File: config.mk
export PLATFORM = ihp-sg13g2
export DESIGN_NAME = tick_timebase
export DESIGN_NICKNAME = d
export VERILOG_FILES = /design/src/rtl/tick_timebase.sv
export SDC_FILE = /design/constraint.sdc
export NUM_CORES = 1
export LEC_CHECK = 0
export CORE_MARGIN = 20
export CORE_UTILIZATION = 65
export CTS_BUF_LIST = sg13g2_buf_4
export CTS_CLUSTER_DIAMETER = 100
export DETAILED_ROUTE_END_ITERATION = 10
export DONT_BUFFER_PORTS = 1
export GPL_TIMING_DRIVEN = 0
export PLACE_DENSITY = 0.91
export SLEW_MARGIN = 20
export SYNTH_ARGS = -nofsm -noshare
export SYNTH_HDL_FRONTEND = slang
export SYNTH_SLANG_ARGS = --single-unit
export TNS_END_PERCENT = 20
File: constraint.sdc
create_clock -name clock -period 4.65 [get_ports clock]
set_input_delay 0.93 -clock clock [delete_from_list [all_inputs] [get_ports clock]]
set_output_delay 0.93 -clock clock [all_outputs]
set_load 0.02 [all_outputs]
File: src/rtl/tick_timebase.sv
// rtl/tick_timebase.sv - divide-by-N tick generator with loadable divisor, cascaded modulo counter and square wave
module tick_timebase #(
    parameter int DIV_WIDTH   = 27,
    parameter int DIV_DEFAULT = 100000000,
    parameter int CASCADE_MOD = 60,
    parameter int CNT_WIDTH   = 6
) (
    input  logic                 clock,
    input  logic                 reset,
    input  logic                 enable,
    input  logic                 clear,
    input  logic                 div_load,
    input  logic [DIV_WIDTH-1:0] div_value,
    output logic                 tick,
    output logic [CNT_WIDTH-1:0] tick_count,
    output logic                 wrap_pulse,
    output logic                 square,
    output logic                 div_pending,
    output logic                 div_err
);

    localparam logic [DIV_WIDTH-1:0] LP_DIV_RST  = DIV_WIDTH'(DIV_DEFAULT);
    localparam logic [DIV_WIDTH-1:0] LP_DIV_MIN  = DIV_WIDTH'(2);
    localparam logic [DIV_WIDTH-1:0] LP_DIV_ONE  = DIV_WIDTH'(1);
    localparam logic [CNT_WIDTH-1:0] LP_CNT_LAST = CNT_WIDTH'(CASCADE_MOD - 1);
    localparam logic [CNT_WIDTH-1:0] LP_CNT_ONE  = CNT_WIDTH'(1);

    logic [DIV_WIDTH-1:0] r_div_cur;
    logic [DIV_WIDTH-1:0] r_div_pend;
    logic                 r_pending;
    logic                 r_err;
    logic [DIV_WIDTH-1:0] r_pre_cnt;
    logic                 r_tick;
    logic [CNT_WIDTH-1:0] r_count;
    logic                 r_wrap;
    logic                 r_square;

    logic [DIV_WIDTH-1:0] w_div_last;
    logic                 w_terminal;
    logic                 w_div_ok;
    logic                 w_load_ok;
    logic                 w_load_bad;
    logic                 w_cnt_last;
    logic [DIV_WIDTH-1:0] w_div_next;

    assign w_div_last = r_div_cur - LP_DIV_ONE;
    assign w_terminal = enable && (r_pre_cnt == w_div_last);
    assign w_div_ok   = (div_value >= LP_DIV_MIN);
    assign w_load_ok  = div_load && w_div_ok;
    assign w_load_bad = div_load && !w_div_ok;
    assign w_cnt_last = (r_count == LP_CNT_LAST);

    // Divisor taking effect at a period boundary: a same-edge load beats an older pending one.
    always_comb begin
        w_div_next = r_div_cur;
        if (w_load_ok) begin
            w_div_next = div_value;
        end else if (r_pending) begin
            w_div_next = r_div_pend;
        end
    end

    always_ff @(posedge clock) begin
        if (reset) begin
            r_div_cur  <= LP_DIV_RST;
            r_div_pend <= LP_DIV_RST;
            r_pending  <= 1'b0;
            r_err      <= 1'b0;
        end else begin
            r_err <= w_load_bad;
            if (clear || w_terminal) begin
                r_div_cur <= w_div_next;
                r_pending <= 1'b0;
            end else if (w_load_ok) begin
                r_div_pend <= div_value;
                r_pending  <= 1'b1;
            end
        end
    end

    always_ff @(posedge clock) begin
        if (reset) begin
            r_pre_cnt <= '0;
            r_tick    <= 1'b0;
            r_count   <= '0;
            r_wrap    <= 1'b0;
            r_square  <= 1'b0;
        end else if (clear) begin
            r_pre_cnt <= '0;
            r_tick    <= 1'b0;
            r_count   <= '0;
            r_wrap    <= 1'b0;
            r_square  <= 1'b0;
        end else if (enable) begin
            if (w_terminal) begin
                r_pre_cnt <= '0;
                r_tick    <= 1'b1;
                r_square  <= ~r_square;
                if (w_cnt_last) begin
                    r_count <= '0;
                    r_wrap  <= 1'b1;
                end else begin
                    r_count <= r_count + LP_CNT_ONE;
                    r_wrap  <= 1'b0;
                end
            end else begin
                r_pre_cnt <= r_pre_cnt + LP_DIV_ONE;
                r_tick    <= 1'b0;
                r_wrap    <= 1'b0;
            end
        end else begin
            r_tick <= 1'b0;
            r_wrap <= 1'b0;
        end
    end

    assign tick        = r_tick;
    assign tick_count  = r_count;
    assign wrap_pulse  = r_wrap;
    assign square      = r_square;
    assign div_pending = r_pending;
    assign div_err     = r_err;

endmodule

==> flow_summary.json, run 1 <==
{
  "hold_path.class": "reg -> reg",
  "min_from": "r_pre_cnt[7]",
  "cts_root_buf": "buf_4",
  "num_tap_cells": 0,
  "die_x_um": 169,
  "core-area_sq_um": 16100,
  "ys_ff_latch": 92,
  "die_area_sq_um": 28700,
  "final_cell_area_sq_um": 12000,
  "wl_per_cell_um": 24.0,
  "cts_buffer_depth": 2,
  "wl_metal3_um": 7480,
  "drt_first_pass_iters": 5,
  "setup.worst_path.start_class": "flip-flop",
  "slew_headroom_pct": 85.8,
  "via_per_inst": 6.13,
  "num_rows": 33,
  "skew_ns": 0.0112,
  "peakVddDrop_mv": 1.54,
  "yosysUniqueCellTypes": 36,
  "via_count": 4865,
  "synth_cells": 653,
  "holdWs_ns": 0.346,
  "maxCapViolCount": 0,
  "drtIter0Drc": 315,
  "critPathArrivalTime_ns": 3.17,
  "status": "finished, violations left",
  "numPortBuffers": 0,
  "design_power_total_mw": 1.55,
  "critPathCaptureType": "flip-flop",
  "clk_pin_slew_ns": 0.05,
  "finalMaxSlewViolations": 0,
  "fillCellCount": 706,
  "place_area_sq_um": 11700,
  "max_freq_ghz": 0.333,
  "synth_flop_cell": "dfrbpq_1",
  "metal2Wirelength_um": 10300,
  "rsz0062_at_grt": "false",
  "synth_area_sq_um": 10900,
  "ios": 43,
  "grt.total_usage_pct": 9.26,
  "grt_pass1_vias": 4757,
  "r2r_start": "r_div_cur[6]",
  "cp_cell_sequence": "nor3_1, buf_4, buf_1, nand4_1, or3_1, a22oi_1, nand4_1, nor4_2, nor3_2, buf_8, buf_1, buf_16, buf_1, mux2_1",
  "drc": 0,
  "crit_path_max_incr_delay_ns": 0.35,
  "cp_max_fo": 8,
  "grt_pass1_wl_um": 30700,
  "area_growth_pct": 10.4,
  "numCtsBuffers": 17,
  "timing.critical_path.buf_inv": 6,
  "critPathKind": "reg -> reg",
  "clk_latency_ns": 0.29,
  "ys_seq_area_share_pct": 41.5,
  "crit_top_cell": "buf_1",
  "required_ns": 4.82,
  "cts.htree.levels": 4,
  "path_delay_family": "simple AND/OR/NAND/NOR gates",
  "worstSetupStartpoint": "r_div_cur[6]",
  "antenna_left": 0,
  "cts_tree": "done",
  "clock_sinks": 92,
  "final_util_pct": 74.5,
  "tns_ns": 0,
  "finalSetupViolCount": 0,
  "postCtsSetupBuffers": 0,
  "gp_congestion": 0.518,
  "initial_core_util_pct": 67.5,
  "num-nets-final": 823,
  "rrSetupSlack_ns": 1.64,
  "n_antenna_cell": 0,
  "worst_path_max_delay_cell": "nor4_2",
  "grt_max_degree": 17,
  "period_needed_ns": 3.01,
  "syn_area_per_cell_sq_um": 16.6,
  "hold_buffers": 0,
  "cts_resized": 0,
  "drive_above_1_share_pct": 5.55,
  "hpwl_um": 15200,
  "die_y_um": 169,
  "wl_metal4_um": 1270,
  "yosysWarnings": 1,
  "period_share_pct": 64.7,
  "routed_wl_um": 19000,
  "worst_slew_pin_slew_ns": 0.355,
  "hold_viol_final": 0,
  "leakage_nw": 324,
  "violations": "fanout limit",
  "drv_fanout": 1,
  "power_density_nw_per_um2": 129,
  "antenna_found_initial": 0,
  "grt-ovfl-total": 0
}
[per-stage QoR]
stage,worst slack (ns),std cells
finish,1.64,793
global route,1.45,793
CTS,1.68,793
detailed placement,1.60,772
global placement,1.89,744
floorplan,2.27,744
[layer usage]
metal | track usage [%] | share of wire (%)
Metal2 | 25.4 | 54
Metal3 | 12.9 | 39
Metal4 | 0.273 | 6.7
Metal5 | 0 | 0
[synthesized netlist by cell type (2+ instances only)]
cell type	number	area, sq um
buf_16	2	90.7
and2_1	6	54.4
nor4_2	4	87.1
or3_1	3	38.1
nand2_1	28	203
and3_1	13	165
and4_1	4	58.1
nand3_1	22	200
nor2_1	50	363
buf_8	6	142
xor2_1	23	334
nor3_1	30	272
xnor2_1	29	421
or2_1	48	435
nand2b_1	6	54.4
buf_4	6	87.1
a22oi_1	5	54.2
nand3b_1	9	114
buf_1	26	189
buf_2	7	63.5
nor4_1	11	120
nand4_1	22	240
a21o_1	4	50.8
mux2_1	81	1470
dfrbpq_1	92	4510
inv_1	19	103
o21ai_1	13	118
dlygate4sd2_1	4	58.1
nor2b_1	61	553
a21oi_1	13	118
[cell type report]
cell class | count | area (sq um) | share of cell area, %
Clock buffer | 17 | 247 | 2.06
Buffer | 51 | 630 | 5.25
Multi-Input combinational cell | 490 | 5620 | 46.8
Clock inverter | 4 | 21.8 | 0.181
Inverter | 19 | 103 | 0.862
Tie cell | 92 | 668 | 5.57
Sequential cell | 92 | 4510 | 37.6
Timing Repair Buffer | 28 | 203 | 1.69
[where the power goes]
part | total [mW] | internal (mW) | switching (mW)
Sequential | 1.08 | 1.07 | 0.0119
Combinational | 0.151 | 0.0781 | 0.0729
Clock | 0.316 | 0.136 | 0.180
[path summary, 6_finish.rpt]
kind / to / cells past startpoint
worst min register to register: r_pre_cnt[7] / 2
worst max register to register: r_div_pend[15] / 14
worst max-delay path: r_div_pend[15] / 14
worst min-delay path: r_pre_cnt[7] / 2
[cell families (layout without fill, tap and decap cells)]
family	count (synthesis)	in the layout	synth area share, %
mux	82	82	13.9
xor+xnor	52	52	6.95
other cells	1	92	0.0668
flops	92	92	41.5
compound gates	36	36	3.27
buf+inv	70	119	6.75
simple gates	320	320	27.6
[flip-flops by register name, indices dropped and copies added (netlist names)]
register,cells
r_div_pend,27
square,1
tick_count,6
wrap_pulse,1
tick,1
r_div_cur,27
r_pre_cnt,27
div_pending,1
div_err,1
[placed cells by master, fill, tap and decap left out, drive strengths merged]
cell type and n:
a21o 4, a21oi 13, a221oi 1, a22oi 5, and2 6, and3 13
and4 4, buf 92, dfrbpq 92, dlygate4sd2 4, inv 23, mux2 81
mux4 1, nand2 28, nand2b 6, nand3 22, nand3b 9, nand4 22
nor2 51, nor2b 61, nor3 31, nor4 15, o21ai 13, or2 48
or3 3, or4 1, tiehi 92, xnor2 29, xor2 23
[tightest hold or removal path, delay by kind of cell, from the launching register on]
family / cells / cell delay (ns)
AND/OR/NAND/NOR: 1 / 0.03
flip-flops: 1 / 0.20
XOR/XNOR: 1 / 0.09
No activity file was read; power rests on OpenSTA's default activity.
==> run 2, diff against run 1 <==
ABC_AREA = 1   (was unset)
CORE_UTILIZATION = 64   (was 65)
PLACE_DENSITY = 0.9   (was 0.91)
clock period = 2.8 ns   (was 4.65 ns; I/O delays follow)
==> run 2 against run 1 <==
- critical path type unchanged
- setup slack worse by 1.9 ns
- first-iteration DRC count increased by 79%
- routed wire length increased by 14%
- non-clock buffer count up 7
- critical path depth grew 13
- design area decreased by 0.73%
- maximum frequency shrank 2.6%
- highest routed layer is now Metal5
- combinational power rose by 110%
- utilization up 4.4 points
- synthesized cell count rose by 12%
- the run ends with fanout limit, setup timing unresolved
- clock skew increased by 0.0015 ns
- critical endpoint is now r_div_cur[24]
- area after synthesis is 8.0% lower
==> flow_summary.json, run 2 <==
{
  "status": "finished, violations left",
  "violations": "fanout limit, setup timing",
  "setup_ws_ns": -0.287,
  "cp_max_fo": 8,
  "final_cell_area_sq_um": 11900,
  "place_area_sq_um": 10900,
  "final_cell_count_no_fill": 897,
  "drtIter0Drc": 565,
  "tns_ns": -11.25,
  "hold_path.class": "reg -> reg",
  "leakage_nw": 286,
  "syn_area_per_cell_sq_um": 13.7,
  "post-place-ws_ns": -1.16,
  "worst_path_max_delay_cell": "dfrbpq_2",
  "area_growth_pct": 19.2,
  "initial_core_util_pct": 66.2,
  "grt_max_degree": 17,
  "ys_ff_latch": 92,
  "rrSetupSlack_ns": -0.29,
  "required_ns": 2.94,
  "ios": 43,
  "peakVddDrop_mv": 4.05,
  "regArea_sq_um": 4510,
  "setup.worst_path.start_class": "flip-flop",
  "critPathArrivalTime_ns": 3.23,
  "grt.total_usage_pct": 10.3,
  "n_antenna_cell": 0,
  "via_count": 5475,
  "numCtsBuffers": 17,
  "routed_wl_um": 21700,
  "drt_first_pass_iters": 4,
  "via_per_inst": 6.10,
  "gp_congestion": 0.539,
  "cts_buffer_depth": 2,
  "hpwl_um": 14400,
  "worst_slew_pin_slew_ns": 0.321,
  "ys_seq_area_share_pct": 45.1,
  "drive_above_1_share_pct": 13.5,
  "maxCapViolCount": 0,
  "wl_per_cell_um": 24.1,
  "period_needed_ns": 3.09,
  "rsz0062_at_grt": "true",
  "synth_top_area_cell": "dfrbpq_1",
  "cts_root_buf": "buf_4",
  "synth_common_cells": "nand2_1 (183), dfrbpq_1 (92), nor2_1 (87), inv_1 (85), nand3_1 (82)",
  "multi_input_area_sq_um": 4790,
  "num_rows": 32,
  "period_share_pct": 110,
  "die_y_um": 165,
  "drc": 0,
  "fillCellCount": 554,
  "antenna_found_initial": 0,
  "crit_path_max_incr_delay_ns": 0.20,
  "synth_area_sq_um": 9990,
  "yosysUniqueCellTypes": 28,
  "synth_flop_cell": "dfrbpq_1",
  "finalMaxSlewViolations": 0,
  "die_x_um": 165,
  "finalSetupViolCount": 79,
  "core-area_sq_um": 15100,
  "cts_tree": "done",
  "dp.cells": 850,
  "critPathKind": "reg -> reg",
  "timing.critical_path.buf_inv": 7,
  "ys_top_cells_by_area": "dfrbpq_1 (45%), nand2_1 (13%), nand3_1 (7.4%)",
  "crit_top_cell": "nand3_1",
  "final_common_cell": "nand2_1",
  "num_tap_cells": 0,
  "synth_most_common_cell": "nand2_1",
  "clock_sinks": 92,
  "numPortBuffers": 0,
  "grt_pass1_wl_um": 31900,
  "synth_top_area_share_pct": 45.1,
  "synth_cells": 730,
  "clk_latency_ns": 0.29,
  "clk_pin_slew_ns": 0.06,
  "drv_fanout": 1,
  "yosysWarnings": 1,
  "reg_top3": "r_div_cur (27), r_div_pend (27), r_pre_cnt (27)",
  "slew_headroom_pct": 87.2,
  "max_freq_ghz": 0.324,
  "cts.htree.levels": 4,
  "grt-ovfl-total": 0,
  "num-nets-final": 927,
  "power_density_nw_per_um2": 224,
  "antenna_left": 0,
  "hold_viol_final": 0,
  "layout_common_cells": "nand2_1 (170), tiehi (92), dfrbpq_1 (90)",
  "die_area_sq_um": 27200,
  "critPathCaptureType": "flip-flop",
  "skew_ns": 0.0127,
  "path_delay_family": "simple AND/OR/NAND/NOR gates",
  "grt_pass1_vias": 5002,
  "hold_buffers": 0
}
run 2: cell types whose count changed after synthesis, sizes merged, moves of 9 or more:
cell,previous run,this run
nand3b,9,0
nor2,51,89
nand4,22,7
or2,48,0
buf,47,31
nor2b,61,20
inv,19,86
mux2,81,12
xor2,23,3
nand2,28,201
and3,13,3
nand3,22,82
run 2: power breakdown:
part,switching (mW),internal [mW]
Clock,0.296,0.226
Sequential,0.0258,1.80
Combinational,0.180,0.135
Total,0.502,2.16
run 2: path summary, 6_finish.rpt:
kind / from / to / cells after the start
worst max register to register: r_div_cur[0] / r_div_cur[24] / 27
worst min register to register: r_pre_cnt[4] / r_pre_cnt[4] / 2
worst max-delay path: r_div_cur[0] / r_div_cur[24] / 27
worst min-delay path: r_pre_cnt[4] / r_pre_cnt[4] / 2
run 2: cells by family (layout without fill, tap and decap cells):
family / Yosys count / in the layout / synth area share (%)
DFF: 92 / 92 / 45.1
buffers and inverters: 117 / 193 / 8.24
xor gates and xnor gates: 32 / 32 / 4.65
muxes: 12 / 12 / 2.18
other: 1 / 92 / 0.0726
and+or+nand+nor: 447 / 447 / 37.1
AOI/OAI and AO/OA: 29 / 29 / 2.63
run 2: layout make-up:
type,instances,share of cell area (%)
inverters,86,4.04
plain buffers,29,3.05
repair buffers,57,6.98
clock buffers,17,2.07
clock inverters,4,0.183
flip-flops and latches,92,37.9
tie cells,92,5.61
multi-input cells,520,40.2
run 2: metrics by stage:
stage / hold slack (ns) / total power, mW / util, %
final: 0.326 / 2.67 / 78.9
after global routing: 0.314 / 2.74 / 78.9
after CTS: 0.317 / 2.63 / 77.6
after detailed placement: 0.304 / 2.10 / 72.0
after global placement: 0.298 / 2.07 / 70.6
after floorplan: 0.281 / 2.04 / -
run 2: per-layer routing:
| metal | GRT usage (%) | vias up | routed length, um |
|---|---|---|---|
| Metal1 | - | 2620 | - |
| Metal4 | 1.06 | 8 | 2550 |
| Metal2 | 27.4 | 2467 | 10900 |
| Metal5 | 0.0795 | - | 81 |
| Metal3 | 14.2 | 380 | 8100 |
run 2: worst register-to-register path: stages (launching register included):
cell      delay [ns]
dfrbpq_2        0.20
nor2_2          0.07
nand4_1         0.17
nor3_2          0.12
nand4_1         0.16
nor3_2          0.13
buf_1           0.10
nand3_1         0.13
nor2_1          0.14
nand2_2         0.08
nand3_1         0.05
nand2_1         0.07
nor3_2          0.09
nand3_1         0.12
nor3_2          0.12
nand3_1         0.13
nor3_2          0.11
nand3_1         0.11
buf_4           0.11
buf_16          0.08
nand2_2         0.06
buf_16          0.08
nand2_2         0.08
buf_16          0.10
buf_8           0.08
buf_16          0.08
nand2_1         0.04
nand3_1         0.13
run 2: repair_timing:
| action | in CTS | in global routing |
|---|---|---|
| setup buffers | 21 | 7 |
| gates resized for setup | 66 | 25 |
| pin swaps | 17 | 13 |
| endpoints found under the setup margin | 91 | 91 |
==> run 3, diff against run 2 <==
BUFFER_PORTS_ARGS = -buffer_cell sg13g2_buf_2   (was unset)
CORE_UTILIZATION = 62   (was 64)
DONT_BUFFER_PORTS = unset   (was 1)
PLACE_DENSITY = 0.91   (was 0.9)
==> run 3 against run 2 <==
- the run still ends with fanout limit, setup timing unresolved
- sequential power barely moved
- worst hold slack got worse by 0.012 ns
- critical path depth rose by 3
- utilization increased by 2.1 points
- clock skew down 0.0020 ns
- first-iteration DRC count grew 22%
- setup slack worse by 0.075 ns
- die area grew 2.4%
- total power grew 1.5%
- global-route usage decreased by 0.083 points
- design area is 4.3% higher
- critical path type unchanged
- highest routed layer unchanged
==> flow_summary.json, run 3 (synthesis gave the netlist of run 2 again) <==
{
  "status": "finished, violations left",
  "violations": "fanout limit, setup timing",
  "layout_common_cells": "nand2_1 (162), tiehi (92), dfrbpq_1 (88)",
  "r2r_start": "r_div_cur[0]",
  "cts_tree": "done",
  "rsz0062_at_grt": "true",
  "crit_path_max_incr_delay_ns": 0.20,
  "num-nets-final": 979,
  "reg_top3": "r_div_cur (27), r_div_pend (27), r_pre_cnt (27)",
  "area_growth_pct": 24.3,
  "grt_pass1_vias": 5270,
  "multi_input_area_sq_um": 4860,
  "hold_viol_final": 0,
  "hold_path.class": "reg -> reg",
  "hold_buffers": 0,
  "period_share_pct": 113,
  "max_freq_ghz": 0.316,
  "period_needed_ns": 3.16,
  "design_power_total_mw": 2.71,
  "gp_congestion": 0.539,
  "numPortBuffers": 42,
  "critPathArrivalTime_ns": 3.33,
  "cts.htree.levels": 4,
  "num_tap_cells": 0,
  "hpwl_um": 14400,
  "worstReg2RegEnd": "r_div_cur[6]",
  "clock_sinks": 92,
  "holdWs_ns": 0.314,
  "drc": 0,
  "worstSetupStartpoint": "r_div_cur[0]",
  "die_area_sq_um": 27900,
  "antenna_left": 0,
  "wl_per_cell_um": 24.5,
  "rrSetupSlack_ns": -0.36,
  "grt_max_degree": 17,
  "critPathKind": "reg -> reg",
  "clk_latency_ns": 0.30,
  "cts_root_buf": "buf_4",
  "finalMaxSlewViolations": 0,
  "drt_first_pass_iters": 5,
  "worst_path_max_delay_cell": "dfrbpq_2",
  "regArea_sq_um": 4510,
  "worst_slew_pin_slew_ns": 0.312,
  "final_cell_count_no_fill": 949,
  "grt-ovfl-total": 0,
  "final_common_cell": "nand2_1",
  "peakVddDrop_mv": 3.56,
  "num_rows": 32,
  "finalSetupViolCount": 86,
  "drive_above_1_share_pct": 19.2,
  "initial_core_util_pct": 65.2,
  "die_y_um": 167,
  "reg2reg_depth": 30,
  "via_per_inst": 6.12,
  "setup.worst_path.start_class": "flip-flop",
  "drtIter0Drc": 690,
  "required_ns": 2.97,
  "via_count": 5807,
  "critPathCaptureType": "flip-flop",
  "slew_headroom_pct": 87.5,
  "n_antenna_cell": 0,
  "post-place-ws_ns": -1.26,
  "fillCellCount": 522,
  "cp_max_fo": 8,
  "crit_end": "r_div_cur[6]",
  "core-area_sq_um": 15300,
  "maxCapViolCount": 0,
  "place_area_sq_um": 11200,
  "skew_ns": 0.0107,
  "crit_top_cell": "buf_16",
  "power_density_nw_per_um2": 218,
  "routed_wl_um": 23200,
  "drv_fanout": 1,
  "grt.total_usage_pct": 10.2,
  "leakage_nw": 282,
  "ios": 43,
  "grt_pass1_wl_um": 33300,
  "final_cell_area_sq_um": 12400,
  "clk_pin_slew_ns": 0.05,
  "antenna_found_initial": 0,
  "numCtsBuffers": 17,
  "die_x_um": 167,
  "dp.cells": 892,
  "cts_buffer_depth": 2,
  "setup_ws_ns": -0.362
}
==> run 3: cell count changes in the layout (fill, tap and decap cells not counted), sizes merged <==
cell	previous run	this run
buf	103	155
==> run 3: report_power, final <==
group	switching, mW	internal (mW)
clock	0.298	0.226
sequential	0.0270	1.80
combinational	0.201	0.150
==> run 3: stage by stage <==
stage / utilization (%) / setup TNS, ns
2_1_floorplan: - / 0
3_3_place_gp: 72.0 / -20.49
3_5_place_dp: 73.4 / -74.63
4_1_cts: 79.7 / -12.10
5_1_grt: 81.0 / -36.13
6_report: 81.0 / -16.99
==> run 3: timing repair <==
action / in CTS / in global routing
pin swaps: 19 / 26
setup buffers: 29 / 16
endpoints found under the setup margin: 91 / 91
gates resized for setup: 78 / 30
endpoints found under the hold margin: 0 / 0
==> run 3: worst max-delay path, delay by kind of cell (launching register included) <==
family        cells  cell delay [ns]
xor+xnor          1             0.12
buf+inv          10             0.95
flops             1             0.20
simple gates     19             1.77
==> run 3: worst min-delay path by stage <==
stage                   start              to  slack, ns  cells past startpoint
2_1_floorplan    r_pre_cnt[4]    r_pre_cnt[4]       0.28                      2
3_3_place_gp     r_pre_cnt[4]    r_pre_cnt[4]       0.30                      2
3_5_place_dp     r_pre_cnt[4]    r_pre_cnt[4]       0.30                      2
4_1_cts          r_pre_cnt[4]    r_pre_cnt[4]       0.31                      2
5_1_grt        r_div_pend[26]  r_div_pend[26]       0.33                      2
6_report         r_pre_cnt[4]    r_pre_cnt[4]       0.31                      2
==> run 3: layout make-up <==
type | count | area share [%]
tie | 92 | 5.38
inverter | 86 | 3.86
clock buffer | 17 | 1.99
timing repair buffer | 109 | 10.0
sequential | 92 | 36.3
clock inverter | 4 | 0.175
multi-input combinational | 520 | 39.1
buffer | 29 | 3.14
==> run 3: per-layer routing <==
layer | vias to the layer above | routed length [um] | GRT usage [%]
Metal1 | 2718 | - | -
Metal2 | 2600 | 11300 | 27.1
Metal3 | 474 | 8800 | 14.3
Metal4 | 15 | 3060 | 0.946
Metal5 | - | 73 | 0
